==> src/rtl/pwm_main.sv <==
// pwm_main: write-only SPI slave that programs four 8-bit PWM channels.
// SPI pins are oversampled by CLK; SCLK is treated as data, never as a clock.
module pwm_main (
  input  logic       CLK,
  input  logic       _RST,
  input  logic       _CS,
  input  logic       SCLK,
  input  logic       MOSI,
  input  logic       EN,
  output logic       MISO,
  output logic [3:0] PWMOutputs
);

  localparam int unsigned NCH = 4;

  logic [1:0] cs_sync;
  logic [1:0] sclk_sync;
  logic [1:0] mosi_sync;
  logic       sclk_prev;
  logic       cs_q;
  logic       sclk_q;
  logic       mosi_q;
  logic       sclk_rise;

  always_ff @(posedge CLK or posedge _RST) begin
    if (_RST) begin
      cs_sync   <= 2'b11;
      sclk_sync <= 2'b00;
      mosi_sync <= 2'b00;
      sclk_prev <= 1'b0;
    end else begin
      cs_sync   <= {cs_sync[0], _CS};
      sclk_sync <= {sclk_sync[0], SCLK};
      mosi_sync <= {mosi_sync[0], MOSI};
      sclk_prev <= sclk_sync[1];
    end
  end

  assign cs_q      = cs_sync[1];
  assign sclk_q    = sclk_sync[1];
  assign mosi_q    = mosi_sync[1];
  assign sclk_rise = sclk_q & ~sclk_prev;

  // Only the last ten bits are kept: address bits [7:3] are dropped on the fly.
  logic [3:0] bit_cnt;
  logic [9:0] shift_q;
  logic       wr_stb;
  logic [2:0] wr_addr;
  logic [7:0] wr_data;

  assign wr_stb  = ~cs_q & sclk_rise & (bit_cnt == 4'd15);
  assign wr_addr = shift_q[9:7];
  assign wr_data = {shift_q[6:0], mosi_q};

  always_ff @(posedge CLK or posedge _RST) begin
    if (_RST) begin
      bit_cnt <= 4'd0;
      shift_q <= 10'd0;
    end else if (cs_q) begin
      bit_cnt <= 4'd0;
      shift_q <= 10'd0;
    end else if (sclk_rise) begin
      bit_cnt <= bit_cnt + 4'd1;
      shift_q <= {shift_q[8:0], mosi_q};
    end
  end

  logic [NCH-1:0][7:0] duty_q;
  logic [NCH-1:0][7:0] duty_nxt;
  logic [7:0]          period_q;
  logic [7:0]          period_nxt;
  logic [7:0]          prescale_q;
  logic [7:0]          prescale_nxt;

  always_comb begin
    duty_nxt     = duty_q;
    period_nxt   = period_q;
    prescale_nxt = prescale_q;
    if (wr_stb) begin
      case (wr_addr)
        3'd0, 3'd1, 3'd2, 3'd3: duty_nxt[wr_addr[1:0]] = wr_data;
        3'd4:                   period_nxt             = wr_data;
        3'd5:                   prescale_nxt           = wr_data;
        default: ;
      endcase
    end
  end

  always_ff @(posedge CLK or posedge _RST) begin
    if (_RST) begin
      duty_q     <= '0;
      period_q   <= 8'hFF;
      prescale_q <= 8'h00;
    end else begin
      duty_q     <= duty_nxt;
      period_q   <= period_nxt;
      prescale_q <= prescale_nxt;
    end
  end

  logic [7:0] presc_cnt;
  logic       tick;

  assign tick = EN & (presc_cnt == 8'd0);

  always_ff @(posedge CLK or posedge _RST) begin
    if (_RST) begin
      presc_cnt <= 8'd0;
    end else if (!EN) begin
      presc_cnt <= 8'd0;
    end else if (presc_cnt == 8'd0) begin
      presc_cnt <= prescale_q;
    end else begin
      presc_cnt <= presc_cnt - 8'd1;
    end
  end

  logic [7:0]          pwm_cnt;
  logic [NCH-1:0][7:0] duty_sh;
  logic [7:0]          period_sh;
  logic                wrap;

  assign wrap = tick & (pwm_cnt == period_sh);

  always_ff @(posedge CLK or posedge _RST) begin
    if (_RST) begin
      pwm_cnt <= 8'd0;
    end else if (!EN) begin
      pwm_cnt <= 8'd0;
    end else if (wrap) begin
      pwm_cnt <= 8'd0;
    end else if (tick) begin
      pwm_cnt <= pwm_cnt + 8'd1;
    end
  end

  // Shadows take the *_nxt values so a write landing on the wrap cycle is not lost.
  always_ff @(posedge CLK or posedge _RST) begin
    if (_RST) begin
      duty_sh   <= '0;
      period_sh <= 8'hFF;
    end else if (!EN || wrap) begin
      duty_sh   <= duty_nxt;
      period_sh <= period_nxt;
    end
  end

  logic [NCH-1:0] cmp;

  always_comb begin
    cmp = '0;
    for (int n = 0; n < NCH; n++) begin
      cmp[n] = (pwm_cnt < duty_sh[n]);
    end
  end

  always_ff @(posedge CLK or posedge _RST) begin
    if (_RST) begin
      PWMOutputs <= 4'b0000;
    end else begin
      PWMOutputs <= EN ? cmp : 4'b0000;
    end
  end

  assign MISO = 1'b0;

endmodule

==> config.mk <==
export PLATFORM = ihp-sg13g2
export DESIGN_NAME = pwm_main
export DESIGN_NICKNAME = d
export VERILOG_FILES = /design/src/rtl/pwm_main.sv
export SDC_FILE = /design/constraint.sdc
export NUM_CORES = 1
export LEC_CHECK = 0
export BUFFER_PORTS_ARGS = -buffer_cell sg13g2_buf_2
export CAP_MARGIN = 40
export CORE_MARGIN = 35
export CORE_UTILIZATION = 55
export DETAILED_ROUTE_END_ITERATION = 6
export PLACE_DENSITY = 0.82
export SLEW_MARGIN = 20
export SYNTH_ARGS = -nofsm -noshare
export SYNTH_HDL_FRONTEND = slang
export SYNTH_SLANG_ARGS = --single-unit
==> constraint.sdc <==
create_clock -name CLK -period 2.5 [get_ports CLK]
set_input_delay 0 -clock CLK [delete_from_list [all_inputs] [get_ports CLK]]
set_output_delay 0 -clock CLK [all_outputs]
set_load 0.03 [all_outputs]
# Word-level counts from Yosys, hierarchy flattened
# Cells that the tools add are included.
# Widths: inputs -> output; s select.
totals:
  ff_bits: 129
  in_bits: 6
op_classes:
  addsub: 3
  n_eq_ne: 8
  order_cmp: 6
  n_reduce_logical: 8
  bitwise: 7
  muxes: 17
ops:
  columns: ["op", "n"]
  rows:
  - ["$mux 32", 2]
  - ["$mux 8", 8]
  - ["$bwmux 32", 1]
  - ["$lt 8x8->1", 4]
  - ["$mux 10", 2]
  - ["$demux 8 s2", 1]
  - ["$mux 4", 3]
  - ["$add 8x1->8 const B", 1]
  - ["$eq 8x8->1", 1]
  - ["$logic_not 8->1", 1]
  - ["$sub 8x1->8 const B", 1]
  - ["$eq 3x2->1 const B", 2]
  - ["$eq 3x3->1 const B", 2]
  - ["$and 1x1->1", 5]
  - ["$add 4x1->4 const B", 1]
  - ["$eq 4x4->1 const B", 1]
  - ["$reduce_or 4->1", 1]
  - ["$eq 3x1->1 const B", 1]
  - ["$logic_not 3->1", 1]
  - ["$lt 2x3->1 const B", 1]
  - ["$ne 3x1->1 const B", 1]
  - ["$ge 2x1->1 const B", 1]
  - ["$not 1->1", 2]
  - ["$reduce_and 2->1", 1]
  - ["4 further kinds", 4]

# Longest topological paths before layout
# Gate-level depths: netlist of the first run.
logic_depth:
  depth_word: 7
  ltp_mapped: 8
  depth_no_buf: 5

# Least setup slack after synthesis of the first run
# No wires, ideal clock.
synth_path:
  path_kind: "register -> register"
  startpoint: "register sclk_prev"
  endpoint: "register duty_sh[30] (netlist name)"
  setup_ns: 0.122
  path_slack_ns: 1.343
  stages_incl_launch_ff: 8
  t_required_ns: 2.378
  n_path_buf: 2
  arrival_time_ns: 1.035
  path_cell_list: "dfrbpq_1 > nand2b_1 > buf_2 > or2_1 > nor4_1 > buf_2 > mux2_1 > mux2_1"
synth_rtl:
  columns: ["element", "line_no", "text"]
  rows:
  - ["start, declared", "19", "logic sclk_prev;"]
  - ["start signal, assigned", "35", "sclk_prev <= sclk_sync[1];"]
  - ["end signal, assigned", "143", "duty_sh <= duty_nxt;"]
  - ["end, declared", "119", "logic [NCH-1:0][7:0] duty_sh;"]

# Worst setup path in the final report of the first run
layout_path:
  startpoint: "register pwm_cnt[4]"
  endpoint: "register duty_sh[31] (netlist name)"
layout_via:
  elab_chain_len: 3
layout_lines:
  columns: ["element", "line_no", "text"]
  rows:
  - ["start, declared", "118", "logic [7:0] pwm_cnt;"]
  - ["start signal, assigned", "133", "pwm_cnt <= pwm_cnt + 8'd1;"]
  - ["$eq 8x8->1", "123", "assign wrap = tick & (pwm_cnt == period_sh);"]
  - ["$and 1x1->1", "123", null]
  - ["$logic_or 1x1->1", "142", "end else if (!EN || wrap) begin"]
# Every way passes these cells.
# A chain may end at the register's enable or synchronous reset.

==> impl_summary.md, run 1 <==
Setup path
The worst path required time is 2.75 ns. The worst reg2reg path depth is 7. Traced cell by cell, the critical path runs through xor2_1 -> nand4_1 -> o21ai_1 -> nand2_2 -> buf_1 -> buf_1 -> mux2_1.

On the critical path, the stage with the largest delay is an instance of sg13g2_o21ai_1. The critical register-to-register path startpoint is pwm_cnt[4]$_DFFE_PP0P_. By startpoint and endpoint, the worst setup path is classified as reg2reg.

Setup slack on the worst reg-to-reg path comes out at 0.85 ns. The worst setup path is launched from a register. For the worst setup path, the data arrival time is ~1.9 ns. The largest fanout of any net on the critical path is 8.

The critical path's most frequent cell is sg13g2_buf_1. The nature of the critical path endpoint is a register. For this run, the slowest stage of the critical path takes 0.26 ns. The startpoint of the most critical setup path is pwm_cnt[4]$_DFFE_PP0P_.

Die
The chip width is 209 um. For this design the top-level I/O count stands at 11. After floorplanning, the core was sized to cover about 19000 um^2.

The row count is 36. The height of the die is 209 um. The total die area is approximately 44000 um^2.

The effective utilization at floorplan is ~56%. The number of well-tap cells placed is 0.

Drt
The via density per instance is 6.93. In this run the remaining antenna-violating nets after routing total 0. Wires add up to between 15000 and 20000 um.

The first detailed-routing pass ran for 4 iterations. The mean routed wirelength per cell is about 32 um. In this run, the number of DRC markers left after iteration 0 of detailed routing was 256. The number of vias after detailed routing is 4007.

In the routed design, unresolved DRC markers number 0.

Outcome
The final reports fail on fanout limit. The flow ran to the end, but the final reports show violations.

Clock network
CTS built an H-tree with a depth of 5. After clock tree synthesis, the clock-pin slew on the worst setup and hold paths is 0.02 ns. In this run the clock root is driven by a sg13g2_buf_8. The clock drives 129 sinks.

The number of buffers inserted to repair setup after CTS is 0. The maximum clock insertion buffer count is 3. The TritonCTS clock tree is done.

The total clock buffers created by CTS is 49. The later pin in the worst-skew pair is clocked with a latency of 0.37 ns.

Worst hold path
The type of the most critical hold path is in2reg. The start point of the worst hold path is SCLK. The number of instances on the worst hold path is 2.

Logic synthesis
The area of the mapped netlist is 10600 um^2. Dividing the synthesized area by the synthesized cell count gives between 20 and 25 um^2. After synthesis, the cell types taking the most area are sg13g2_dfrbpq_1, sg13g2_mux2_1, sg13g2_o21ai_1.

After synthesis, the largest area contributor takes up 59.5% of total cell area. The unique cell type count in the Yosys netlist is 33. The largest total area in the synthesized netlist belongs to sg13g2_dfrbpq_1. The number of nets produced by synthesis is 508. For this run, the number of Yosys warnings is 1.

Synthesis produced 502 cells. The number of synthesized register bits is 129. For this run, the register share of the synthesized area comes to 59.5%.

STA
For the finished layout, the period the worst path requires is 1.65 ns. The portion of the clock cycle consumed by the worst path in the final layout is about two thirds. For the pin with the worst max-slew slack, the measured transition is 0.341 ns. The final number of setup-violating endpoints is 0. Setup repair after global routing left no endpoint under its margin. The max-slew headroom at the worst pin is 86.4%.

Derived from the worst setup path, the maximum achievable clock frequency is 606 MHz. The tightest hold path in the finished design has a slack of slightly below 0.1 ns. The number of max-fanout violations in the final report was 1. The max-slew violation count is 0. The number of hold violations in the final report was 0. The summed negative setup slack over all endpoints is 0 ns.

Clock skew on the completed layout was measured at 0.0161 ns.

Global routing
The wire length of the first global-routing pass is approximately 29000 um. The via count of the first global-routing pass was 4069. Global routing finished with a remaining overflow of 0. The pin count of the biggest net entering global routing is 17. The initial antenna violation count came to 0.

The global-route usage over all layers is 5.58%.

Job
The total of max-cap violations is 0.

Power
The maximum vdd ir drop is 3.80 mV. Summed over all cells, the static leakage comes to between 500 and 600 nW. In this run the power density over the cells is 499 nW/um^2.

Final layout
The number of antenna diodes in the final layout is 0. The number of nets in the final layout is slightly below 600. The synthesis-to-finish area growth is 15.6%. The post-route netlist has between 10% and 20% of its cells at a drive strength greater than 1.

Placed design
Port buffering added 9 buffers. At the end of routability-driven placement, the weighted congestion stood at about 0.47. The HPWL after detailed placement is 12500 um.
-- synthesized netlist by cell type --
master           count
sg13g2_dfrbpq_1    129
sg13g2_mux2_1       85
sg13g2_o21ai_1      44
sg13g2_nand2_1      28
sg13g2_inv_1        25
sg13g2_nand2b_1     22
sg13g2_buf_1        20
sg13g2_and2_1       16
sg13g2_nor2b_1      15
sg13g2_a21oi_1      14
sg13g2_a21o_1       10
sg13g2_buf_2        10
sg13g2_nor2_1        9
sg13g2_nor3_1        8
sg13g2_xor2_1        8
sg13g2_a221oi_1      7
sg13g2_nand3_1       6
sg13g2_a22oi_1       5
sg13g2_buf_8         5
sg13g2_nand4_1       5
sg13g2_xnor2_1       5
sg13g2_nor4_1        4
sg13g2_or3_1         4
sg13g2_nand2_2       3
sg13g2_nand3b_1      3
sg13g2_or4_1         3
sg13g2_nor4_2        2
sg13g2_or2_1         2
sg13g2_a21oi_2       1
sg13g2_and4_1        1
sg13g2_buf_4         1
sg13g2_nor3_2        1
sg13g2_tielo         1
-- final timing paths --
check / to
max: duty_sh[31]$_DFFE_PP0P_
min: sclk_sync[0]$_DFF_PP0_
max reg2reg: duty_sh[31]$_DFFE_PP0P_
min reg2reg: sclk_sync[1]$_DFF_PP0_
max in group asynchronous: duty_q[5]$_DFF_PP0_
min in group asynchronous: prescale_q[7]$_DFFE_PP0P_
-- logic make-up after synthesis --
family	share of synthesized area, %
compound gates	7.76
xor+xnor	1.78
buf+inv	4.75
flops	59.5
mux	14.5
other cells	0.0684
simple gates	11.6
-- timing repair --
item                                   in CTS  in global routing
endpoints found under the hold margin       9                  0
gates resized for setup                     0                  0
hold buffers                                5                  0
-- layout make-up --
| type | count | area [um^2] |
|---|---|---|
| Fill cell | 797 | 6610 |
| Multi-Input combinational cell | 311 | 3790 |
| Sequential cell | 129 | 6320 |
| Clock inverter | 1 | 5.44 |
| Tie cell | 1 | 7.26 |
| Timing Repair Buffer | 62 | 512 |
| Clock buffer | 49 | 1500 |
| Inverter | 25 | 136 |
-- layout by cell type (no fill, tap or decap), types with 9 or more instances in the layout --
| cell type | Yosys | routed |
|---|---|---|
| sg13g2_buf_1 | 20 | 48 |
| sg13g2_nor2b_1 | 15 | 15 |
| sg13g2_inv_1 | 25 | 26 |
| sg13g2_nor2_1 | 9 | 9 |
| sg13g2_dfrbpq_1 | 129 | 129 |
| sg13g2_and2_1 | 16 | 16 |
| sg13g2_a21o_1 | 10 | 10 |
| sg13g2_buf_8 | 5 | 33 |
| sg13g2_a21oi_1 | 14 | 14 |
| sg13g2_mux2_1 | 85 | 85 |
| sg13g2_o21ai_1 | 44 | 44 |
| sg13g2_buf_16 | 0 | 16 |
| sg13g2_nand2_1 | 28 | 28 |
| sg13g2_nand2b_1 | 22 | 22 |
| sg13g2_buf_2 | 10 | 9 |
-- worst max-delay path: cells and delay by family (launching register included) --
family,cells,cell delay (ns)
simple gates,2,0.31
mux,1,0.18
compound gates,1,0.26
xor+xnor,1,0.15
buf+inv,2,0.39
flops,1,0.25
-- per-layer routing --
layer   global-route usage, %  part of all wire, %  routed length (um)  up-vias
Metal5                      0               0.0054                   1        -
Metal4                  0.263                  4.2                 786        2
Metal3                   8.34                   41                7710      130
Metal2                   14.4                   54               10100     1881
Metal1                      -                    -                   -     1994
-- through the flow --
step / total power [mW] / instance area (um^2) / util, % / std cells / setup slack, ns
6_report: 6.12 / 12300 / 65.0 / 578 / 0.851
5_1_grt: 6.26 / 12300 / 65.0 / 578 / 0.694
4_1_cts: 6.12 / 12300 / 65.0 / 578 / 0.852
3_5_place_dp: 3.45 / 10700 / 56.6 / 523 / 0.914
3_3_place_gp: 3.43 / 10700 / 56.6 / 523 / 0.982
2_1_floorplan: 3.41 / 10600 / - / 502 / 0.0865
-- state kept, by name, indices dropped and copies added, names as in the netlist --
name and flops:
presc_cnt 8, prescale_q 8, period_q 8, duty_sh 32, duty_q 32, period_sh 8, bit_cnt 4, shift_q 10
mosi_sync 2, pwm_cnt 8, cs_sync 2, sclk_sync 2, PWMOutputs 4, sclk_prev 1
-- where the power goes --
part | internal (mW) | total (mW) | switching, mW
registers | 2.89 | 2.94 | 0.0526
logic | 0.227 | 0.510 | 0.283
clock network | 1.89 | 2.67 | 0.774
total | 5.01 | 6.12 | 1.11
No activity file was read; power rests on OpenSTA's default activity.
==> run 2: changes to the inputs <==
--- a/config.mk
+++ b/config.mk
@@ -5,12 +5,13 @@
 export SDC_FILE = /design/constraint.sdc
 export NUM_CORES = 1
 export LEC_CHECK = 0
+export ABC_AREA = 1
 export BUFFER_PORTS_ARGS = -buffer_cell sg13g2_buf_2
 export CAP_MARGIN = 40
 export CORE_MARGIN = 35
-export CORE_UTILIZATION = 55
+export CORE_UTILIZATION = 61
 export DETAILED_ROUTE_END_ITERATION = 6
-export PLACE_DENSITY = 0.82
+export PLACE_DENSITY = 0.86
 export SLEW_MARGIN = 20
 export SYNTH_ARGS = -nofsm -noshare
 export SYNTH_HDL_FRONTEND = slang
==> constraint.sdc (replaced) <==
create_clock -name CLK -period 1.55 [get_ports CLK]
set_input_delay 0 -clock CLK [delete_from_list [all_inputs] [get_ports CLK]]
set_output_delay 0 -clock CLK [all_outputs]
set_load 0.03 [all_outputs]
==> impl_summary.md, run 2 <==
Setup path
The delay contributed by the slowest stage of the critical path was 0.21 ns (-0.05 ns). In this run the critical register-to-register path is launched from bit_cnt[1]$_DFFE_PP0P_. The worst path required time is 1.85 ns (-0.90 ns).

The critical path in this run is classified as reg2reg. The slack of the worst reg-to-reg path was 0.11 ns (-0.74 ns). Walking the worst path, the cells encountered are nand3_1 -> nor2b_1 -> nand2_1 -> nor3_1 -> nand2_2 -> buf_1 -> o21ai_1 -> nand2_2 -> nand2_1.

The capturing instance or port of the critical path is duty_sh[6]$_DFFE_PP0P_. The end of the worst register-to-register path is duty_sh[6]$_DFFE_PP0P_. The nature of the critical path endpoint is a register. Among cell families on the critical path, the largest total delay comes from simple AND/OR/NAND/NOR gates. The critical path starts at bit_cnt[1]$_DFFE_PP0P_.

The cell count along the critical path is 9 (+2). The kind of launch point of the worst setup path is a register. The largest fanout of any net on the critical path came to 8 (unchanged). The total buffers and inverters traversed by the critical path is 1 (-1). The slowest stage of the critical path is the sg13g2_dfrbpq_1 cell. The worst reg2reg path depth is 9 (+2). The endpoint arrival time on the critical path is 1.75 ns (-0.15 ns).

Logic synthesis
The cell accounting for the most synthesized area is sg13g2_dfrbpq_1. The post-synthesis instance total came to 647 (+29%). By area the synthesized netlist is led by sg13g2_dfrbpq_1, sg13g2_nand2_1, sg13g2_o21ai_1.

The most used flip-flop cell after synthesis is sg13g2_dfrbpq_1. The yosys synthesis warning count came to 1 (unchanged). The area of the mapped netlist is 10800 um^2 (+1.4%). The area share of the largest cell type after synthesis came to 58.7% (-0.83 points).

The mean post-synth cell area is 16.6 um^2 (-21%). The number of synthesized register bits is 129 (unchanged). The portion of the post-synthesis area used by sequential elements is 58.7% (-0.83 points). The unique cell type count in the Yosys netlist is 23 (-30%). By instance count, the leading cell after synthesis is sg13g2_nand2_1. The number of nets produced by synthesis is 653 (+29%). After synthesis, the most frequently instantiated cells are sg13g2_nand2_1, sg13g2_dfrbpq_1, sg13g2_o21ai_1.

Die
The area of the core was 17000 um^2 (-9.8%). The number of well-tap cells placed is 0 (unchanged). The total I/O pin count was 11 (unchanged).

The effective utilization at floorplan came to 63.2% (+7.0 points). The chip width was 203 um (-2.9%). The total die area is 41200 um^2 (-5.7%).

The row count was 34 (-5.6%). The height of the die was 203 um (-2.9%).

Outcome
The checks that failed: fanout limit. The flow ran to the end, but the final reports show violations.

Drt
The number of vias after detailed routing is 4823 (+20%). The detailed-route wire length came to 19200 um (+3.4%). The via density per instance is 6.47 (-6.7%). The mean routed wirelength per cell is 25.8 um (-20%). The first-pass iteration count of the detailed router is 4 (unchanged). The number of design rule violations left after detail routing is 0 (unchanged).

The number of DRC violations after detailed-routing iteration 0 is 287 (+12%). The count of nets left with antenna violations after detail routing was 0 (unchanged).

Global routing
The via count of the first global-routing pass is 4735 (+16%). The total overflow reported by the global router is 0 (unchanged). The wire length of the first global-routing pass is 30500 um (+6.5%). The initial antenna violation count is 0 (unchanged).

The global-route usage over all layers is 6.18% (+0.60 points). The pin count of the biggest net entering global routing was 17 (unchanged).

Power
The static power due to leakage is 388 nW (-25%). The power per cell area is 648 nW/um^2 (+30%). The maximum vdd ir drop is 7.15 mV (+88%).

Placed design
The detailed-placement wirelength estimate is 13600 um (+9.4%). The number of buffers added on ports came to 9 (unchanged). The cell count after placement is 684 (+31%). The minimum setup slack after placement is 0.119 ns (-0.795 ns).

The final weighted congestion in routability-driven placement came to 0.477 (+0.40%).

STA
The number of hold violations in the final report was 0 (unchanged). The max-slew violation count was 0 (unchanged). Setup repair after global routing left no endpoint under its margin.

The max-slew headroom at the worst pin is 88.6% (+2.2 points). The summed negative setup slack over all endpoints came to 0 ns (unchanged). The fmax was 693 MHz (+14%). The final number of setup-violating endpoints is 0 (unchanged). The number of max-fanout violations in the final report was 1 (unchanged). The minimum period implied by the final worst setup slack is 1.44 ns (-0.207 ns). The portion of the clock cycle consumed by the worst path in the final layout came to 93.1% (+27 points). The final critical-path setup slack came to 0.108 ns (-0.743 ns).

The worst-margin pin slew came to 0.286 ns (-0.0551 ns). The maximum clock skew at final layout came to 0.0111 ns (-0.00497 ns).

Clock network
The TritonCTS clock tree is done. The total clock buffers created by CTS is 49 (unchanged). The H-tree depth reported by CTS is 5 (unchanged). The worst-skew pair later-pin latency is 0.43 ns (+0.06 ns). The number of clock sinks seen by CTS was 129 (unchanged). The clock tree root buffer cell is sg13g2_buf_4. The clock transition at the register clock pins on the worst setup and hold paths after CTS was 0.04 ns (+0.02 ns). The maximum clock insertion buffer count is 3 (unchanged).

Worst hold path
The start point of the worst hold path is MOSI. The type of the most critical hold path is in2reg.

Final layout
In the layout the commonest cells are sg13g2_nand2_1, sg13g2_dfrbpq_1, sg13g2_o21ai_1, sg13g2_buf_1, sg13g2_nand3_1. The synthesis-to-finish area growth is 11.5%. The number of nets in the final layout is 753 (+29%). The fraction of final layout cells sized beyond drive strength 1 is 16.6% (+5.4 points). The most frequent standard cell in the layout excluding fill and tap cells is sg13g2_nand2_1. The final design utilization was 70.5% (+5.5 points). The count of antenna diodes in the layout was 0 (unchanged). The number of cells in the finished layout apart from fillers is 746 (+29%).

The largest registers in the layout are duty_q x32, duty_sh x32, shift_q x10.

Job
The total of max-cap violations is 0 (unchanged).
## run 2: where the power goes
group | switching [mW] | internal, mW
clock network | 0.947 | 1.53
registers | 0.0832 | 4.65
logic | 0.379 | 0.192
total | 1.41 | 6.37
## run 2: final cells by class
cell class                 instances  area [um^2]
sequential                       129         6320
fill                             743         5020
multi-input combinational        434         3810
clock buffer                      49          856
timing repair buffer              85          742
inverter                          47          259
tie                                1         7.26
clock inverter                     1         5.44
## run 2: cell families (layout without fill, tap and decap cells)
logic type | count (synthesis) | in the layout | share of synthesized area (%)
buf+inv | 83 | 182 | 5.90
flops | 129 | 129 | 58.7
xor+xnor | 10 | 10 | 1.35
simple gates | 304 | 304 | 23.5
other cells | 1 | 1 | 0.0674
compound gates | 120 | 120 | 10.5
## run 2: stage by stage
step | hold slack [ns] | area, um^2 | total power [mW]
after floorplan | 0.0322 | 10800 | 5.20
after global placement | 0.0920 | 11000 | 5.29
after detailed placement | 0.0925 | 11000 | 5.32
after CTS | 0.0153 | 11900 | 7.78
after global routing | 0.00411 | 12000 | 8.02
final | 0.0297 | 12000 | 7.78
## run 2: timing repair
action,in CTS,in global routing
resized for setup,0,7
endpoints found under the setup margin,0,40
setup buffers,0,7
hold buffers,5,0
hold endpoints to repair,35,0
## run 2: routing by layer
metal	global-route usage, %	vias up	routed length [um]
Metal1	-	2412	-
Metal2	15.3	2192	9810
Metal3	9.83	213	8260
Metal4	0.146	6	1130
Metal5	0	-	37
## run 2: how the worst min path moves through the flow
stage	slack, ns	to	cells after the start
final	0.03	mosi_sync[0]$_DFF_PP0_	2
after detailed placement	0.09	sclk_sync[0]$_DFF_PP0_	1
after global routing	0.004	mosi_sync[0]$_DFF_PP0_	2
after global placement	0.09	sclk_sync[0]$_DFF_PP0_	1
after floorplan	0.03	mosi_sync[0]$_DFF_PP0_	0
after CTS	0.02	mosi_sync[0]$_DFF_PP0_	2
## run 2: worst register-to-register path, stage delays in order, from the launching register on
cell,delay [ns]
sg13g2_dfrbpq_1,0.21
sg13g2_nand3_1,0.10
sg13g2_nor2b_1,0.08
sg13g2_nand2_1,0.09
sg13g2_nor3_1,0.19
sg13g2_nand2_2,0.18
sg13g2_buf_1,0.19
sg13g2_o21ai_1,0.18
sg13g2_nand2_2,0.07
sg13g2_nand2_1,0.04
==> run 3: changes to the inputs <==
--- a/config.mk
+++ b/config.mk
@@ -7,7 +7,7 @@
 export LEC_CHECK = 0
 export ABC_AREA = 1
 export BUFFER_PORTS_ARGS = -buffer_cell sg13g2_buf_2
-export CAP_MARGIN = 40
+export CORE_ASPECT_RATIO = 2
 export CORE_MARGIN = 35
 export CORE_UTILIZATION = 61
 export DETAILED_ROUTE_END_ITERATION = 6
==> impl_summary.md, run 3 (synthesis gave the netlist of run 2 again) <==
Outcome
The flow ran to the end, but the final reports show violations. The checks that failed: fanout limit.

Die
The chip width is 164 um (-19%). The number of well-tap cells placed came to 0 (unchanged). The total I/O pin count came to 11 (unchanged).

The row count came to 48 (+41%). The effective utilization at floorplan is 63.4% (+0.16 points). The total die area is 42300 um^2 (+2.7%). The area of the core is 17000 um^2 (-0.26%). The height of the die is 258 um (+27%).

Clock network
The maximum clock insertion buffer count was 3 (unchanged). The total clock buffers created by CTS is 49 (unchanged). The worst-skew pair later-pin latency is 0.37 ns (-0.06 ns). TritonCTS built the clock tree. The H-tree depth reported by CTS is 5 (unchanged).

The number of clock sinks seen by CTS was 129 (unchanged). In this run the clock root is driven by a sg13g2_buf_8. The clock transition at the register clock pins on the worst setup and hold paths after CTS is 0.02 ns (-0.02 ns).

Final layout
In the layout the commonest cells are sg13g2_nand2_1, sg13g2_dfrbpq_1, sg13g2_o21ai_1, sg13g2_buf_1, sg13g2_nand3_1. The fraction of final layout cells sized beyond drive strength 1 is 16.5% (-0.089 points). From synthesis to final layout, the design area changed by 17.7%.

The number of cells in the finished layout apart from fillers is 750 (+0.54%). The post-route standard cell area excluding fillers is 12700 um^2 (+5.5%). The final design utilization came to 74.6% (+4.1 points). In the final layout, the registers with the most flip-flops are duty_q x32, duty_sh x32, shift_q x10.

The count of antenna diodes in the layout is 0 (unchanged). Leaving out fill and tap cells, the most frequent cell in the layout is sg13g2_nand2_1. The number of nets in the final layout is 757 (+0.53%).

Setup path
The worst register-to-register path begins at presc_cnt[0]$_DFF_PP0_. Walking the worst path, the cells encountered are nor2_2 -> nand3_1 -> nor2_2 -> nand3b_1 -> nor2_2 -> nand2_2 -> nand2_2 -> buf_2 -> nand2_2 -> nand2_1. The slack of the worst reg-to-reg path was 0.1 ns (about the same).

The worst path required time was 1.79 ns (-0.06 ns). Following the worst setup path forward leads to its endpoint at duty_sh[6]$_DFFE_PP0P_. The nature of the critical path endpoint is a register. The cell at the slowest stage of the critical path is sg13g2_dfrbpq_1.

The worst reg2reg path depth was 10 (+1). The cell count along the critical path came to 10 (+1). The total buffers and inverters traversed by the critical path is 1 (unchanged).

The cell family with the largest share of critical-path delay is simple AND/OR/NAND/NOR gates. The largest fanout of any net on the critical path is 8 (unchanged). The startpoint of the most critical setup path is presc_cnt[0]$_DFF_PP0_. The worst setup path is launched from a register. The delay contributed by the slowest stage of the critical path is 0.21 ns (about the same). By startpoint and endpoint, the worst setup path is classified as reg2reg. The endpoint identified for the worst register-to-register timing path is duty_sh[6]$_DFFE_PP0P_.

The endpoint arrival time on the critical path is 1.70 ns (-0.05 ns).

Drt
The count of nets left with antenna violations after detail routing is 0 (unchanged). The mean routed wirelength per cell is 28.2 um (+9.5%). The number of vias after detailed routing was 5138 (+6.5%). The via density per instance was 6.85 (+6.0%). The routed length on Metal3 is 6820 um (-17%).

The total Metal4 wirelength after detailed routing is 2520 um (+120%). The number of design rule violations left after detail routing is 0 (unchanged). The detailed-route wire length was 21200 um (+10%). The number of DRC violations after detailed-routing iteration 0 is 446 (+55%). The Metal2 layer wirelength in the final routing was 11800 um (+20%). The first-pass iteration count of the detailed router was 4 (unchanged).

Global routing
The total overflow reported by the global router was 0 (unchanged). The global-route usage over all layers is 6.92% (+0.74 points). The initial antenna violation count was 0 (unchanged). The pin count of the biggest net entering global routing is 17 (unchanged). The via count of the first global-routing pass is 4811 (+1.6%).

The wire length of the first global-routing pass was 32700 um (+7.2%).

Placed design
The detailed-placement wirelength estimate is 15000 um (+9.8%). The final weighted congestion in routability-driven placement is 0.481 (+0.94%). The minimum setup slack after placement is 0.0492 ns (-0.0697 ns). The number of buffers added on ports came to 9 (unchanged). The cell count after placement is 690 (+0.88%).

The post-detailed-placement cell area is 11000 um^2 (+0.46%).

Power
The total design power is 9.68 mW (+24%). The power per cell area is 764 nW/um^2 (+18%). The maximum vdd ir drop came to 8.12 mV (+14%). The static power due to leakage is 375 nW (-3.3%).

STA
The final critical-path setup slack is 0.0953 ns (-0.0122 ns). The worst-case hold slack came to 0.0157 ns (-0.0140 ns). Setup repair after global routing could not meet its margin everywhere. The fmax is 687 MHz (-0.84%). The final number of setup-violating endpoints is 0 (unchanged). The number of max-fanout violations in the final report was 1 (unchanged). The number of hold violations in the final report is 0 (unchanged).

The worst-margin pin slew is 0.293 ns (+0.00698 ns). The portion of the clock cycle consumed by the worst path in the final layout is 93.8% (+0.79 points). The summed negative setup slack over all endpoints came to 0 ns (unchanged). The max-slew headroom at the worst pin is 88.3% (-0.28 points). The minimum period implied by the final worst setup slack is 1.45 ns (+0.0122 ns). The maximum clock skew at final layout was 0.00733 ns (-0.00377 ns). The max-slew violation count is 0 (unchanged).

Worst hold path
The type of the most critical hold path is in2async.

Job
The total of max-cap violations was 0 (unchanged).
run 3: area by class of cell:
| cell class | count | area, um^2 |
|---|---|---|
| sequential | 129 | 6320 |
| fill | 645 | 4310 |
| multi-input combinational | 434 | 3810 |
| clock buffer | 49 | 1500 |
| timing repair buffer | 89 | 764 |
| inverter | 47 | 258 |
| tie | 1 | 7.26 |
| clock inverter | 1 | 5.44 |
run 3: worst min-delay path by stage:
stage / from / endpoint / slack, ns / cells after the start
floorplan: MOSI / mosi_sync[0]$_DFF_PP0_ / 0.03 / 0
global placement: MOSI / mosi_sync[0]$_DFF_PP0_ / 0.09 / 1
detailed placement: SCLK / sclk_sync[0]$_DFF_PP0_ / 0.09 / 1
CTS: _RST / duty_sh[12]$_DFFE_PP0P_ / 0.005 / 3
global route: _RST / duty_sh[12]$_DFFE_PP0P_ / 0.02 / 3
finish: _RST / duty_sh[19]$_DFFE_PP0P_ / 0.02 / 3
run 3: routing by layer:
| layer | vias up | global-route usage, % | part of all wire [%] |
|---|---|---|---|
| Metal1 | 2438 | - | - |
| Metal2 | 2397 | 20.2 | 56 |
| Metal3 | 300 | 7.96 | 32 |
| Metal4 | 3 | 0.964 | 12 |
| Metal5 | - | 0 | 0.11 |
run 3: tightest hold or removal path: stages:
cell and delay, ns:
sg13g2_buf_2 0.06, sg13g2_inv_2 0.07, sg13g2_buf_4 0.14
run 3: power breakdown:
part	internal (mW)	switching (mW)
logic	0.218	0.438
registers	4.66	0.0793
clock network	3.05	1.22
total	7.94	1.74
run 3: timing repair:
item,CTS,global route
hold buffers,4,0
setup endpoints to repair,0,46
setup buffers,0,6
endpoints found under the hold margin,12,0
resized for setup,0,16
